File: src/rtl/placement_scheduler.sv
// Purpose: AI move selector; walks every (rotation, column) placement, scores the legal
//          boards through the analyzer and keeps the lowest-scoring candidate.
// Latency: legal candidate 6 cycles, illegal 2 cycles (1-cycle ack, 2-cycle analyzer), +2 per search.
// Backpressure: cand_req is held until cand_ack; each wait (ack or recv_score) is bounded by TIMEOUT.
// Ports: clk/rst_n (async active-low); start/abort/busy/done/error to the game FSM;
//        best_* result; cand_req/cand_rot/cand_col/cand_ack/cand_legal to the placement generator;
//        req_score/recv_score/score to the board analyzer.
module placement_scheduler #(
    parameter int NUM_ROT = 4,
    parameter int NUM_COL = 10,
    parameter int TIMEOUT = 15
) (
    input  logic        clk,
    input  logic        rst_n,
    input  logic        start,
    input  logic        abort,
    output logic        busy,
    output logic        done,
    output logic        error,
    output logic        best_valid,
    output logic [1:0]  best_rot,
    output logic [3:0]  best_col,
    output logic [31:0] best_score,
    output logic        cand_req,
    output logic [1:0]  cand_rot,
    output logic [3:0]  cand_col,
    input  logic        cand_ack,
    input  logic        cand_legal,
    output logic        req_score,
    input  logic        recv_score,
    input  logic [31:0] score
);

    typedef enum logic [2:0] {
        S_IDLE, S_GEN, S_SCORE, S_WAIT, S_UPDATE, S_NEXT, S_FINISH
    } state_t;

    localparam int          TW        = (TIMEOUT < 2) ? 1 : $clog2(TIMEOUT);
    localparam logic [TW-1:0] TMO_LAST = TW'(TIMEOUT - 1);
    localparam logic [1:0]  ROT_LAST  = 2'(NUM_ROT - 1);
    localparam logic [3:0]  COL_LAST  = 4'(NUM_COL - 1);
    localparam logic [31:0] SCORE_MAX = 32'h7FFF_FFFF;

    state_t         state_q;
    logic [1:0]     rot_q;
    logic [3:0]     col_q;
    logic [TW-1:0]  tmo_q;
    logic [31:0]    score_q;
    logic           busy_q, done_q, error_q, cand_req_q, req_score_q;
    logic           best_valid_q;
    logic [1:0]     best_rot_q;
    logic [3:0]     best_col_q;
    logic [31:0]    best_score_q;

    always_ff @(posedge clk or negedge rst_n) begin
        if (!rst_n) begin
            state_q      <= S_IDLE;
            rot_q        <= '0;
            col_q        <= '0;
            tmo_q        <= '0;
            score_q      <= '0;
            busy_q       <= 1'b0;
            done_q       <= 1'b0;
            error_q      <= 1'b0;
            cand_req_q   <= 1'b0;
            req_score_q  <= 1'b0;
            best_valid_q <= 1'b0;
            best_rot_q   <= '0;
            best_col_q   <= '0;
            best_score_q <= SCORE_MAX;
        end else begin
            // Pulse outputs default low so they can never be held two cycles.
            done_q      <= 1'b0;
            req_score_q <= 1'b0;
            if (abort && state_q != S_IDLE) begin
                state_q    <= S_IDLE;
                busy_q     <= 1'b0;
                cand_req_q <= 1'b0;
            end else begin
                case (state_q)
                    S_IDLE: begin
                        if (start && !abort) begin
                            state_q      <= S_GEN;
                            rot_q        <= '0;
                            col_q        <= '0;
                            tmo_q        <= '0;
                            error_q      <= 1'b0;
                            best_valid_q <= 1'b0;
                            best_rot_q   <= '0;
                            best_col_q   <= '0;
                            best_score_q <= SCORE_MAX;
                            busy_q       <= 1'b1;
                            cand_req_q   <= 1'b1;
                        end
                    end
                    S_GEN: begin
                        if (cand_ack) begin
                            cand_req_q <= 1'b0;
                            if (cand_legal) begin
                                state_q     <= S_SCORE;
                                req_score_q <= 1'b1;
                            end else begin
                                state_q <= S_NEXT;
                            end
                        end else if (tmo_q == TMO_LAST) begin
                            cand_req_q <= 1'b0;
                            error_q    <= 1'b1;
                            done_q     <= 1'b1;
                            state_q    <= S_FINISH;
                        end else begin
                            tmo_q <= tmo_q + 1'b1;
                        end
                    end
                    S_SCORE: begin
                        state_q <= S_WAIT;
                        tmo_q   <= '0;
                    end
                    S_WAIT: begin
                        // A result on the last allowed cycle still counts.
                        if (recv_score) begin
                            score_q <= score;
                            state_q <= S_UPDATE;
                        end else if (tmo_q == TMO_LAST) begin
                            error_q <= 1'b1;
                            done_q  <= 1'b1;
                            state_q <= S_FINISH;
                        end else begin
                            tmo_q <= tmo_q + 1'b1;
                        end
                    end
                    S_UPDATE: begin
                        // Strict less-than: on a tie the earlier candidate stays.
                        if ($signed(score_q) < $signed(best_score_q)) begin
                            best_score_q <= score_q;
                            best_rot_q   <= rot_q;
                            best_col_q   <= col_q;
                            best_valid_q <= 1'b1;
                        end
                        state_q <= S_NEXT;
                    end
                    S_NEXT: begin
                        if (col_q == COL_LAST && rot_q == ROT_LAST) begin
                            done_q  <= 1'b1;
                            state_q <= S_FINISH;
                        end else begin
                            if (col_q == COL_LAST) begin
                                col_q <= '0;
                                rot_q <= rot_q + 1'b1;
                            end else begin
                                col_q <= col_q + 1'b1;
                            end
                            tmo_q      <= '0;
                            cand_req_q <= 1'b1;
                            state_q    <= S_GEN;
                        end
                    end
                    S_FINISH: begin
                        busy_q  <= 1'b0;
                        state_q <= S_IDLE;
                    end
                    default: state_q <= S_IDLE;
                endcase
            end
        end
    end

    assign busy       = busy_q;
    assign done       = done_q;
    assign error      = error_q;
    assign best_valid = best_valid_q;
    assign best_rot   = best_rot_q;
    assign best_col   = best_col_q;
    assign best_score = best_score_q;
    assign cand_req   = cand_req_q;
    assign cand_rot   = rot_q;
    assign cand_col   = col_q;
    assign req_score  = req_score_q;

endmodule

File: config.mk
export PLATFORM = asap7
export DESIGN_NAME = placement_scheduler
export DESIGN_NICKNAME = d
export VERILOG_FILES = /design/src/rtl/placement_scheduler.sv
export SDC_FILE = /design/constraint.sdc
export NUM_CORES = 1
export LEC_CHECK = 0
export BUFFER_PORTS_ARGS = -buffer_cell BUFx2_ASAP7_75t_R
export CAP_MARGIN = 20
export CORE_AREA = 1 1 13.6 13.8
export CORNER = BC
export CTS_CLUSTER_DIAMETER = 50
export CTS_CLUSTER_SIZE = 30
export DETAILED_ROUTE_END_ITERATION = 8
export DIE_AREA = 0 0 14.6 14.8
export PLACE_DENSITY = 0.67
export SLEW_MARGIN = 5
export SYNTH_ARGS = -nofsm -noshare
export SYNTH_HDL_FRONTEND = slang
export SYNTH_SLANG_ARGS = --single-unit
File: constraint.sdc
# times in ps, capacitances in fF
create_clock -name clk -period 340 [get_ports clk]
set_input_delay 34 -clock clk [delete_from_list [all_inputs] [get_ports clk]]
set_output_delay 34 -clock clk [all_outputs]
set_load 5 [all_outputs]
Word-level counts from Yosys, hierarchy flattened
Cells that the tools add are included.
Storage, ports and cells
  register bits: 89
  bits of input ports: 39
  output and inout bits: 50
Operators by class
  $add $sub $neg: 3
  magnitude comparators: 1
  equal/unequal tests: 18
  muxes and demuxes: 53
  bitwise logic cells: 1
  reduce and logical (&&, ||, !) cells: 20
Operators by type and width (number)
  2-to-1 mux 32 bit: 2
  case mux 32 bit (2 select lines): 1
  < comparator 32 bit: 1
  2-to-1 mux 4 bit: 8
  2-to-1 mux 3 bit: 7
  2-to-1 mux 1 bit: 20
  case mux 4 bit (5 select lines): 1
  case mux 3 bit (6 select lines): 1
  case mux 4 bit (2 select lines): 2
  inequality test 2 bit (second input constant): 6
  AND reduction 4 bit: 3
  AND reduction 5 bit: 2
  == test 3 bit (second input constant): 3
  case mux 1 bit (3 select lines): 3
  nonzero test 3 bit: 3
  adder 4 x 1 -> 4 bit (second input constant): 2
  == test 4 bit (second input constant): 2
  2-to-1 mux 2 bit: 4
  case mux 2 bit (2 select lines): 2
  == test 3 x 2 -> 1 bit (second input constant): 2
  inequality test 3 bit (second input constant): 2
  AND reduction 6 bit: 1
  nonzero test 5 bit: 1
  inequality test 4 bit (second input constant): 1
  12 further kinds: 16

Depth between registers and ports, before layout
Gate-level depths: netlist of run 1.
  depth in word-level cells: 5
  depth in mapped cells: 11

Worst setup path before layout of run 1
Ideal clock, no wire load.
  path type: reg2reg
  from: reg score_q[13]
  to: reg best_score_q[11], in the netlist best_score[11]
  arrival time: 247.3 ps
  required time: 324.4 ps
  slack: 77.1 ps
  cell stages (with the launch flop): 11
  buffers on the path: 2
  period minus slack after synthesis: 262.9 ps
  path through: DFFASRHQNx1 XNOR2x2 OA211x2 OA211x2 AND4x1 AOI221x1 OA211x2 OA211x2 BUFx6f BUFx12f AOI22x1
Between the ends
  longest elaborated chain between the ends: 3
RTL lines
  from (decl): line 48  | logic [31:0] score_q;
  from (signal assigned): line 121  | score_q <= score;
  < comparator 32 bit: line 133  | if ($signed(score_q) < $signed(best_score_q)) begin
  inequality test 2 bit (no source line)
  AND reduction 4 bit (no source line)
  to (signal assigned): line 134  | best_score_q <= score_q;
  to (decl): line 53  | logic [31:0] best_score_q;
Every way passes these cells.
A chain may end at the register's enable or synchronous reset.

Final worst setup path of run 1
  from: reg score_q[13]
  to: reg best_score_q[6], in the netlist best_score[6]
Same word-level chain as after synthesis.

==> impl_results.md, run 1 <==
- Number of sinks on the clock net: 89
- Worst clock skew: 2.753 ps
- Pre-Repair DR Iteration Count: 4
- Family with the most delay on the worst path: compound AO/OA/AOI/OAI gates
- Clock tree from TritonCTS: built
- Tot GR Track Use: 0.08064
- Ant diodes: 0
- CP required: 374 ps
- Category of the worst setup path capture point: register
- Count of max-cap constraint violations: 0
- Register bit count reported by yosys: 89
- Initial Util: 0.4390
- Wire per inst: 1.799 microns
- Maximum number of pins on one net before global-route repair: 37
- Final hold violations: 0
- Unrepaired setup endpoints after global routing: no
- Setup CP Type: register to register
- CTS Root Buffer Type: BUFx4_ASAP7_75t_R
- Aggregate negative setup slack: 0 ps
- Slew headroom: 0.6215
- Clock latency on the worst-skew pair: 48 ps
- Core region area: 159.0 sq um
- Worst R2R Path Depth: 9
- Hold Path Class: primary input to async pin
- Number of buffers inserted for hold repair after clock tree synthesis: 33
- Peak ir drop on the vdd network: 0.002421 V
- Setup violations, final: 0
- Postcts setup bufs: 0
- Seq/Total Area, Yosys: 0.4834
- Most frequent standard cell in the layout excluding fill and tap cells: BUFx2_ASAP7_75t_R
- Core Rows: 47
- Slew Limit Fails: 0
- Clock tree buffer depth: 2
- CP Launch Point: score_q[13]$_DFFE_PN0P_
- Number of instances in the placed design: 729
- Proportion of synthesized flip-flops having asynchronous set or reset: 1.000
- Clock slew seen by the registers of the worst setup and hold paths: 19 ps
- Leading cell types in the layout, fill and taps excluded: BUFx2_ASAP7_75t_R, DFFASRHQNx1_ASAP7_75t_R, TIEHIx1_ASAP7_75t_R
- Number of DRC markers in iteration 0: 123
- Number of vias per cell: 6.580
- Slew at the pin with the worst max-slew slack: 121.1 ps
- Most frequent cell on the critical path: OA211x2_ASAP7_75t_R
- Finished Layout Cells: 777
- Cells after Synth: 468
- Count of buffer and inverter cells on the critical path: 1
- Die X-Extent: 14.60 microns
- Fin nets: 718
- Main synth FF type: DFFASRHQNx1_ASAP7_75t_R
- Total die area: 216.1 sq um
- Minimum setup slack after placement: 32.96 ps
- Global placement routability congestion: 0.5768
- Warnings, synthesis: 1
- Via count of the routed design: 5113
- Overall routed net length: 1.398 mm
- Library cell contributing the largest single delay on the critical path: DFFASRHQNx1_ASAP7_75t_R
- Top routing layer in use: M5
- Critical Path Fanout Max: 16
- HPWL Detailed: 1.062 mm
- Global-route congestion overflow total: 0
- Chain of cells forming the critical path: XNOR2x2 > OA211x2 > OA211x2 > AND4x1 > AOI221x1 > OA211x2 > OA211x2 > BUFx3 > AOI22x1
- First-pass GRT wire length: 2.232 mm
- Detail Route M4 WL: 133 microns
- Number of cells upsized or downsized after cts: 0
- Input/output buffers: 88
- Netlist Area Pre-Place: 69.79 sq um
- Crit Reg-Reg Endpoint: best_score[6]$_DFFE_PN1P_
- Static power due to leakage: 47.63 nW
- Power per Cell Area: 11370 nW/um^2
- Layout-stage area growth over the synthesis result: 22.81%
- Arrival time at the worst endpoint: 344 ps
- Die extent in y: 14.80 microns
- Slack of the worst reg-to-reg path: 30 ps
- Detailed-routed wire length on M3: 674 microns
- Worst reg2reg startpoint: score_q[13]$_DFFE_PN0P_
- Final clock period utilization by the worst path: 0.9107
- Post-synthesis area per instance: 0.1491 sq um
- Maximum level of the CTS H-tree: 3
- Delay of the slowest cell on the worst path: 57 ps
- Minimum setup slack in the final design: 30.35 ps
- Final min period: 309.7 ps
- Count of nets left with antenna violations after detail routing: 0
- Number of distinct library cells after synthesis: 39
- Crit path launch type: register
- Number of ports placed on the die boundary: 89
- Wl on M2: 540 microns
- Post-route DRC: 0
- Share of cells above drive strength 1: 0.3031
- Number of buffers created by CTS: 9
- Highest clock rate: 3.229 GHz
- Status: completed
- Number of global-route vias before repair: 4739
synthesized netlist by cell type, types with 11 or more instances:
master | instances | area (sq um)
DFFASRHQNx1_ASAP7_75t_R | 89 | 33.74
INVx1_ASAP7_75t_R | 81 | 3.543
AO21x1_ASAP7_75t_R | 50 | 4.374
NOR2x1_ASAP7_75t_R | 36 | 3.149
AOI22x1_ASAP7_75t_R | 35 | 5.103
OR3x1_ASAP7_75t_R | 15 | 1.312
NAND2x1_ASAP7_75t_R | 14 | 1.225
OA211x2_ASAP7_75t_R | 14 | 1.633
AND3x1_ASAP7_75t_R | 13 | 1.137
AO22x1_ASAP7_75t_R | 13 | 1.706
AND2x2_ASAP7_75t_R | 12 | 1.050
BUFx2_ASAP7_75t_R | 11 | 0.8019
area by class of cell:
type | count | area, sq um
tie cells | 89 | 3.893
clock buffers | 13 | 1.473
clock inverters | 2 | 0.1458
flip-flops and latches | 89 | 33.74
inverters | 82 | 3.601
multi-input cells | 274 | 29.99
fillers | 843 | 73.26
well taps | 94 | 2.741
repair buffers | 134 | 10.13
where the power goes:
group	switching (mW)	internal (mW)
Combinational	0.136	0.147
Clock	0.129	0.107
Sequential	0.0699	0.386
worst max-delay path by stage:
stage / end / cells past startpoint
CTS: best_score[2]$_DFFE_PN1P_ / 9
global route: best_score[6]$_DFFE_PN1P_ / 9
floorplan: best_score[11]$_DFFE_PN1P_ / 10
detailed placement: best_score[2]$_DFFE_PN1P_ / 9
finish: best_score[6]$_DFFE_PN1P_ / 9
global placement: best_score[4]$_DFFE_PN1P_ / 9
per-stage QoR:
stage | power, mW | hold slack (ps) | utilization | instance area, sq um
floorplan | 0.6931 | 8.208 | - | 73.64
global placement | 0.7366 | 38.25 | 0.5138 | 81.69
detailed placement | 0.7392 | 38.62 | 0.5138 | 81.69
CTS | 0.9787 | 1.420 | 0.5392 | 85.72
global route | 1.005 | 0.9050 | 0.5392 | 85.72
finish | 0.9743 | 1.971 | 0.5392 | 85.72
kinds of logic after synthesis:
group / Yosys count / share of synthesized area
adder cells (fa/ha/maj): 4 / 0.007520
buffers and inverters: 104 / 0.08648
other: 1 / 0.0006267
XOR/XNOR: 12 / 0.02778
flip-flops: 89 / 0.4834
AND/OR/NAND/NOR: 108 / 0.1412
AO/OA/AOI/OAI: 150 / 0.2530
per-layer routing:
metal  global-route usage  vias to the layer above
M1                      -                     1925
M7                      0                        -
M5                0.02884                        0
M6                      0                        0
M2                 0.1831                     2825
M3                 0.1589                      300
M4                0.02436                       63
registers in the layout (all words and copies together) (netlist names):
name and count:
state_q 3, score_q 32, tmo_q 4, best_rot 2, cand_col 4, cand_req 1
best_score 32, best_col 4, error 1, req_score 1, busy 1, done 1
best_valid 1, cand_rot 2
(Power assumes the default switching activity.)
==> run 2, diff against run 1 <==
--- a/config.mk
+++ b/config.mk
@@ -8,11 +8,11 @@
 export BUFFER_PORTS_ARGS = -buffer_cell BUFx2_ASAP7_75t_R
 export CAP_MARGIN = 20
-export CORE_AREA = 1 1 13.6 13.8
+export CORE_AREA = 1 1 15.3 15.5
 export CORNER = BC
+export CTS_BUF_LIST = BUFx8_ASAP7_75t_R
 export CTS_CLUSTER_DIAMETER = 50
 export CTS_CLUSTER_SIZE = 30
 export DETAILED_ROUTE_END_ITERATION = 8
-export DIE_AREA = 0 0 14.6 14.8
-export PLACE_DENSITY = 0.67
+export DIE_AREA = 0 0 16.3 16.5
 export SLEW_MARGIN = 5
 export SYNTH_ARGS = -nofsm -noshare
==> constraint.sdc (replaced) <==
# times in ps, capacitances in fF
create_clock -name clk -period 340 [get_ports clk]
set_input_delay 102 -clock clk [delete_from_list [all_inputs] [get_ports clk]]
set_output_delay 102 -clock clk [all_outputs]
set_load 5 [all_outputs]
==> run 2 against run 1 <==
  * Non-clock buffer count decreased by 35
  * Combinational power fell by 2%
  * Critical path depth did not move
  * Cell area fell by 1.5%
  * Worst hold slack better by 37 ps
  * Via count down 1.1%
  * Global-route usage down 1.1 points
  * Total power rose by 4.4%
  * Utilization fell by 13 points
  * Count of clock-buffer cells in the layout is 4 lower
  * Largest power group unchanged
==> impl_results.md, run 2 (same netlist as run 1, synthesis figures left out) <==
- Fin nets: 683 (-4.9%)
- Category of the worst setup path capture point: register
- Core Rows: 53 (+13%)
- Count of nets left with antenna violations after detail routing: 0 (unchanged)
- Number of buffers inserted for hold repair after clock tree synthesis: 0 (-100%)
- Number of buffers created by CTS: 9 (unchanged)
- Clock slew seen by the registers of the worst setup and hold paths: 14 ps (-4 ps)
- Setup violations, final: 0 (unchanged)
- Total die area: 269.0 sq um (+24%)
- Library cell contributing the largest single delay on the critical path: DFFASRHQNx1_ASAP7_75t_R
- Worst hold slack across all endpoints: 39.02 ps (+37.05 ps)
- Clock tree from TritonCTS: built
- Number of global-route vias before repair: 4682 (-1.2%)
- Family with the most delay on the worst path: compound AO/OA/AOI/OAI gates
- Layout-stage area growth over the synthesis result: 20.97%
- Power per Cell Area: 12040 nW/um^2 (+5.9%)
- Die extent in y: 16.50 microns (+11%)
- Global-route congestion overflow total: 0 (unchanged)
- Final hold violations: 0 (unchanged)
- Number of vias per cell: 6.697 (+1.8%)
- CP required: 367 ps (-7 ps)
- Tot GR Track Use: 0.06970 (-0.01095)
- Unrepaired setup endpoints after global routing: no
- Wire per inst: 2.013 microns (+12%)
- Slew headroom: 0.7548 (+0.1333)
- Worst clock skew: 3.388 ps (+0.6347 ps)
- Final min period: 298.6 ps (-11.08 ps)
- Clock tree buffer depth: 2 (unchanged)
- Input/output buffers: 88 (unchanged)
- Static power due to leakage: 46.79 nW (-1.8%)
- Number of cells upsized or downsized after cts: 0 (unchanged)
- Overall routed net length: 1.520 mm (+8.7%)
- Most frequent cell on the critical path: OA211x2_ASAP7_75t_R
- Chain of cells forming the critical path: XNOR2x2 > OA211x2 > OA211x2 > AND4x1 > AOI221x1 > OA211x2 > OA211x2 > BUFx6f > AOI22x1
- Maximum number of pins on one net before global-route repair: 27 (-27%)
- Hold Path Class: register to register
- Number of DRC markers in iteration 0: 113 (-8.1%)
- Core region area: 204.0 sq um (+28%)
- CTS Root Buffer Type: BUFx8_ASAP7_75t_R
- Slack of the worst reg-to-reg path: 41 ps (+11 ps)
- Global placement routability congestion: 0.5706 (-1.1%)
- Initial Util: 0.3421 (-0.09689)
- Leading cell types in the layout, fill and taps excluded: DFFASRHQNx1_ASAP7_75t_R, TIEHIx1_ASAP7_75t_R, BUFx2_ASAP7_75t_R
- Number of ports placed on the die boundary: 89 (unchanged)
- Via count of the routed design: 5056 (-1.1%)
- Postcts setup bufs: 0 (unchanged)
- Count of max-cap constraint violations: 0 (unchanged)
- Post-route DRC: 0 (unchanged)
- Slew Limit Fails: 0 (unchanged)
- Share of cells above drive strength 1: 0.2650 (-0.03805)
- Die X-Extent: 16.30 microns (+12%)
- Maximum level of the CTS H-tree: 3 (unchanged)
- Delay of the slowest cell on the worst path: 54 ps (-3 ps)
- Status: completed
- HPWL Detailed: 1.139 mm (+7.3%)
- Aggregate negative setup slack: 0 ps (unchanged)
- Number of sinks on the clock net: 89 (unchanged)
- Arrival time at the worst endpoint: 325 ps (-18 ps)
- Slew at the pin with the worst max-slew slack: 78.47 ps (-42.64 ps)
- Critical Path Fanout Max: 16 (unchanged)
- First-pass GRT wire length: 2.401 mm (+7.6%)
- Count of buffer and inverter cells on the critical path: 1 (unchanged)
- Fill cell instance count of the final layout: 1032 (+22%)
- Setup CP Type: register to register
- Peak ir drop on the vdd network: 0.003165 V (+31%)
- Highest clock rate: 3.349 GHz (+3.7%)
- Pre-Repair DR Iteration Count: 4 (unchanged)
- Ant diodes: 0 (unchanged)
- Minimum setup slack after placement: 45.68 ps (+12.72 ps)
- Final clock period utilization by the worst path: 0.8782 (-0.03258)
- Clock latency on the worst-skew pair: 43 ps (-5 ps)
- Crit path launch type: register
- Minimum setup slack in the final design: 41.43 ps (+11.08 ps)
[run 2: cell types whose count changed in the layout (fill, tap and decap cells not counted), sizes merged]
cell	change
BUF	-39
CKINVDC	+1
INV	+4
[run 2: final cells by class]
cell class                      count  area, sq um  share of cell area
Inverter                           82        3.601             0.04265
Timing Repair Buffer               99        7.786             0.09221
Clock buffer                        9        1.575             0.01865
Multi-Input combinational cell    274        29.99              0.3552
Sequential cell                    89        33.74              0.3996
Clock inverter                      7       0.7582            0.008979
Tie cell                           89        3.893             0.04611
Tap cell                          106        3.091             0.03661
[run 2: per-layer routing]
metal,global-route usage,vias up,wire [microns]
M6,0,0,0
M5,0.01862,0,52
M4,0.02037,62,137
M3,0.1377,300,742
M2,0.1647,2838,586
M7,0,-,0
M1,-,1856,-
[run 2: power breakdown]
part	internal (mW)	leakage [nW]	switching [mW]
clock network	0.131	1.76	0.151
logic	0.141	34.3	0.136
registers	0.388	10.8	0.0702
[run 2: path summary, 6_finish.rpt]
kind | from | end | cells after the start
max | best_score[14]$_DFFE_PN1P_ | best_score[13]$_DFFE_PN1P_ | 9
min | best_score[1]$_DFFE_PN1P_ | best_score[1]$_DFFE_PN1P_ | 1
max reg2reg | best_score[14]$_DFFE_PN1P_ | best_score[13]$_DFFE_PN1P_ | 9
min reg2reg | best_score[1]$_DFFE_PN1P_ | best_score[1]$_DFFE_PN1P_ | 1
max in group asynchronous | rst_n | best_score[12]$_DFFE_PN1P_ | 2
min in group asynchronous | rst_n | tmo_q[0]$_DFFE_PN0P_ | 1
[run 2: metrics by stage]
step / total power [mW] / std cells / util / cell area, sq um
global placement: 0.7393 / 739 / 0.4024 / 82.10
floorplan: 0.6931 / 556 / - / 73.64
global route: 1.050 / 755 / 0.4139 / 84.43
CTS: 1.022 / 755 / 0.4139 / 84.43
detailed placement: 0.7420 / 739 / 0.4024 / 82.10
finish: 1.017 / 755 / 0.4139 / 84.43
==> run 3, diff against run 2 <==
- BUFFER_PORTS_ARGS: -buffer_cell BUFx2_ASAP7_75t_R -> -buffer_cell BUFx4_ASAP7_75t_R
==> run 3 against run 2 <==
  * Count of clock-buffer cells in the layout increased by 2
  * Combinational power grew 3%
  * Via count decreased by 1.3%
  * Flip-flop and latch count is the same
  * Clock skew fell by 0.73 ps
  * Die area is the same
  * Critical path depth unchanged
  * Sequential share of layout area down 1.0 points
  * Worst hold slack got worse by 0.23 ps
  * Utilization rose by 1.1 points
  * Maximum frequency is 3.5% higher
  * Critical path type unchanged
==> impl_results.md, run 3 (same netlist as run 1, synthesis figures left out) <==
- Hold Path Class: register to register
- Initial Util: 0.3421 (unchanged)
- Finished Layout Cells: 755 (unchanged)
- Worst R2R Path Depth: 9 (unchanged)
- Final core area utilization: 0.4250 (+0.01108)
- Number of instances in the placed design: 739 (unchanged)
- Final hold violations: 0 (unchanged)
- Worst clock skew: 2.660 ps (-0.7273 ps)
- Share of cells above drive strength 1: 0.2619 (-0.003082)
- Aggregate negative setup slack: 0 ps (unchanged)
- Maximum number of pins on one net before global-route repair: 44 (+63%)
- Worst min-delay path startpoint: best_score[23]$_DFFE_PN1P_
- Global placement routability congestion: 0.5520 (-3.3%)
- Peak ir drop on the vdd network: 0.003239 V (+2.3%)
- Slew at the pin with the worst max-slew slack: 121.9 ps (+43.44 ps)
- Total power after layout: 1.030 mW (+1.3%)
- Number of ports placed on the die boundary: 89 (unchanged)
- Arrival time at the worst endpoint: 316 ps (-9 ps)
- Count of nets left with antenna violations after detail routing: 0 (unchanged)
- Status: completed
- Tot GR Track Use: 0.06875 (-0.0009480)
- Number of vias per cell: 6.607 (-1.3%)
- Pre-Repair DR Iteration Count: 3 (-1)
- Maximum level of the CTS H-tree: 3 (unchanged)
- Wl on M2: 586 microns (unchanged)
- Core Rows: 53 (unchanged)
- Clock latency on the worst-skew pair: 41 ps (about the same)
- Postcts setup bufs: 0 (unchanged)
- Clock tree from TritonCTS: built
- Slack of the worst reg-to-reg path: 52 ps (+10 ps)
- Input/output buffers: 88 (unchanged)
- Number of buffers inserted for hold repair after clock tree synthesis: 0 (unchanged)
- Detailed-routed wire length on M3: 726 microns (-2.2%)
- Number of global-route vias before repair: 4645 (-0.79%)
- Crit Reg-Reg Endpoint: best_col[1]$_DFFE_PN0P_
- Clock tree buffer depth: 2 (unchanged)
- CTS Root Buffer Type: BUFx8_ASAP7_75t_R
- Overall routed net length: 1.481 mm (-2.6%)
- Number of cells upsized or downsized after cts: 0 (unchanged)
- CP required: 368 ps (+2 ps)
- Die X-Extent: 16.30 microns (unchanged)
- Detail Route M4 WL: 107 microns (-22%)
- Minimum setup slack after placement: 53.24 ps (+7.567 ps)
- Count of max-cap constraint violations: 0 (unchanged)
- Static power due to leakage: 51.41 nW (+9.9%)
- Final clock period utilization by the worst path: 0.8482 (-0.02991)
- Worst reg2reg startpoint: score_q[13]$_DFFE_PN0P_
- HPWL Detailed: 1.131 mm (-0.67%)
- Unrepaired setup endpoints after global routing: no
- Slew headroom: 0.6190 (-0.1357)
- Slew Limit Fails: 0 (unchanged)
- Category of the worst setup path capture point: register
- Highest clock rate: 3.467 GHz (+3.5%)
- Die extent in y: 16.50 microns (unchanged)
- Global-route congestion overflow total: 0 (unchanged)
- Endpoint of the worst hold-timing path: best_score[23]$_DFFE_PN1P_
- Via count of the routed design: 4988 (-1.3%)
- First-pass GRT wire length: 2.348 mm (-2.2%)
- Crit path launch type: register
- Critical Path Fanout Max: 20 (+4)
- Number of DRC markers in iteration 0: 154 (+36%)
- Hold path cells: 1 (unchanged)
- Layout-stage area growth over the synthesis result: 24.21%
- Number of buffers created by CTS: 9 (unchanged)
- Wire per inst: 1.962 microns (-2.6%)
- Final min period: 288.4 ps (-10.17 ps)
- Number of sinks on the clock net: 89 (unchanged)
- Setup violations, final: 0 (unchanged)
- Fin nets: 683 (unchanged)
- Clock slew seen by the registers of the worst setup and hold paths: 13 ps (about the same)
- Power per Cell Area: 11880 nW/um^2 (-1.3%)
- Setup CP Type: register to register
- Minimum setup slack in the final design: 51.60 ps (+10.17 ps)
- Fill cell instance count of the final layout: 1033 (+0.097%)
- Total die area: 269.0 sq um (unchanged)
- Ant diodes: 0 (unchanged)
- Post-route DRC: 0 (unchanged)
- Core region area: 204.0 sq um (unchanged)
- Leading cell types in the layout, fill and taps excluded: DFFASRHQNx1_ASAP7_75t_R, TIEHIx1_ASAP7_75t_R, BUFx4_ASAP7_75t_R
run 3: how the worst max path moves through the flow:
stage / slack (ps) / cells after the start / endpoint / startpoint
after detailed placement: 53 / 9 / best_col[0]$_DFFE_PN0P_ / score_q[13]$_DFFE_PN0P_
after global placement: 57 / 9 / best_col[0]$_DFFE_PN0P_ / score_q[13]$_DFFE_PN0P_
final: 52 / 9 / best_col[1]$_DFFE_PN0P_ / score_q[13]$_DFFE_PN0P_
after global routing: 44 / 9 / best_col[0]$_DFFE_PN0P_ / score_q[21]$_DFFE_PN0P_
after floorplan: 77 / 10 / best_score[11]$_DFFE_PN1P_ / score_q[13]$_DFFE_PN0P_
after CTS: 51 / 9 / best_col[0]$_DFFE_PN0P_ / score_q[13]$_DFFE_PN0P_
run 3: where the power goes:
part / internal, mW / switching, mW
combinational: 0.151 / 0.134
sequential: 0.388 / 0.0705
clock: 0.151 / 0.136
total: 0.690 / 0.341
run 3: layout make-up:
cell class,count,area (sq um),share of cell area
well taps,106,3.091,0.03565
multi-input cells,274,29.99,0.3459
repair buffers,99,10.18,0.1174
clock inverters,5,0.2770,0.003195
flip-flops and latches,89,33.74,0.3892
clock buffers,11,1.925,0.02220
inverters,82,3.601,0.04154
tie cells,89,3.893,0.04490
run 3: worst max-delay path, cell delays in order, from the launching register on:
cell	delay, ps
DFFASRHQNx1_ASAP7_75t_R	55
XNOR2x2_ASAP7_75t_R	30
OA211x2_ASAP7_75t_R	26
OA211x2_ASAP7_75t_R	28
AND4x1_ASAP7_75t_R	14
AOI221x1_ASAP7_75t_R	12
OA211x2_ASAP7_75t_R	29
OA211x2_ASAP7_75t_R	24
BUFx3_ASAP7_75t_R	31
AO22x1_ASAP7_75t_R	21
run 3: metrics by stage:
step	hold slack, ps	cell area (sq um)
CTS	38.64	86.69
finish	38.79	86.69
global route	39.15	86.69
detailed placement	38.42	84.49
global placement	38.15	84.49
floorplan	37.14	73.64
run 3: layer usage:
layer	vias to the layer above	part of all wire	GRT usage
M7	-	0	0
M4	66	0.072	0.01583
M2	2819	0.40	0.1599
M3	246	0.49	0.1356
M5	2	0.042	0.02600
M1	1855	-	-
M6	0	0	0
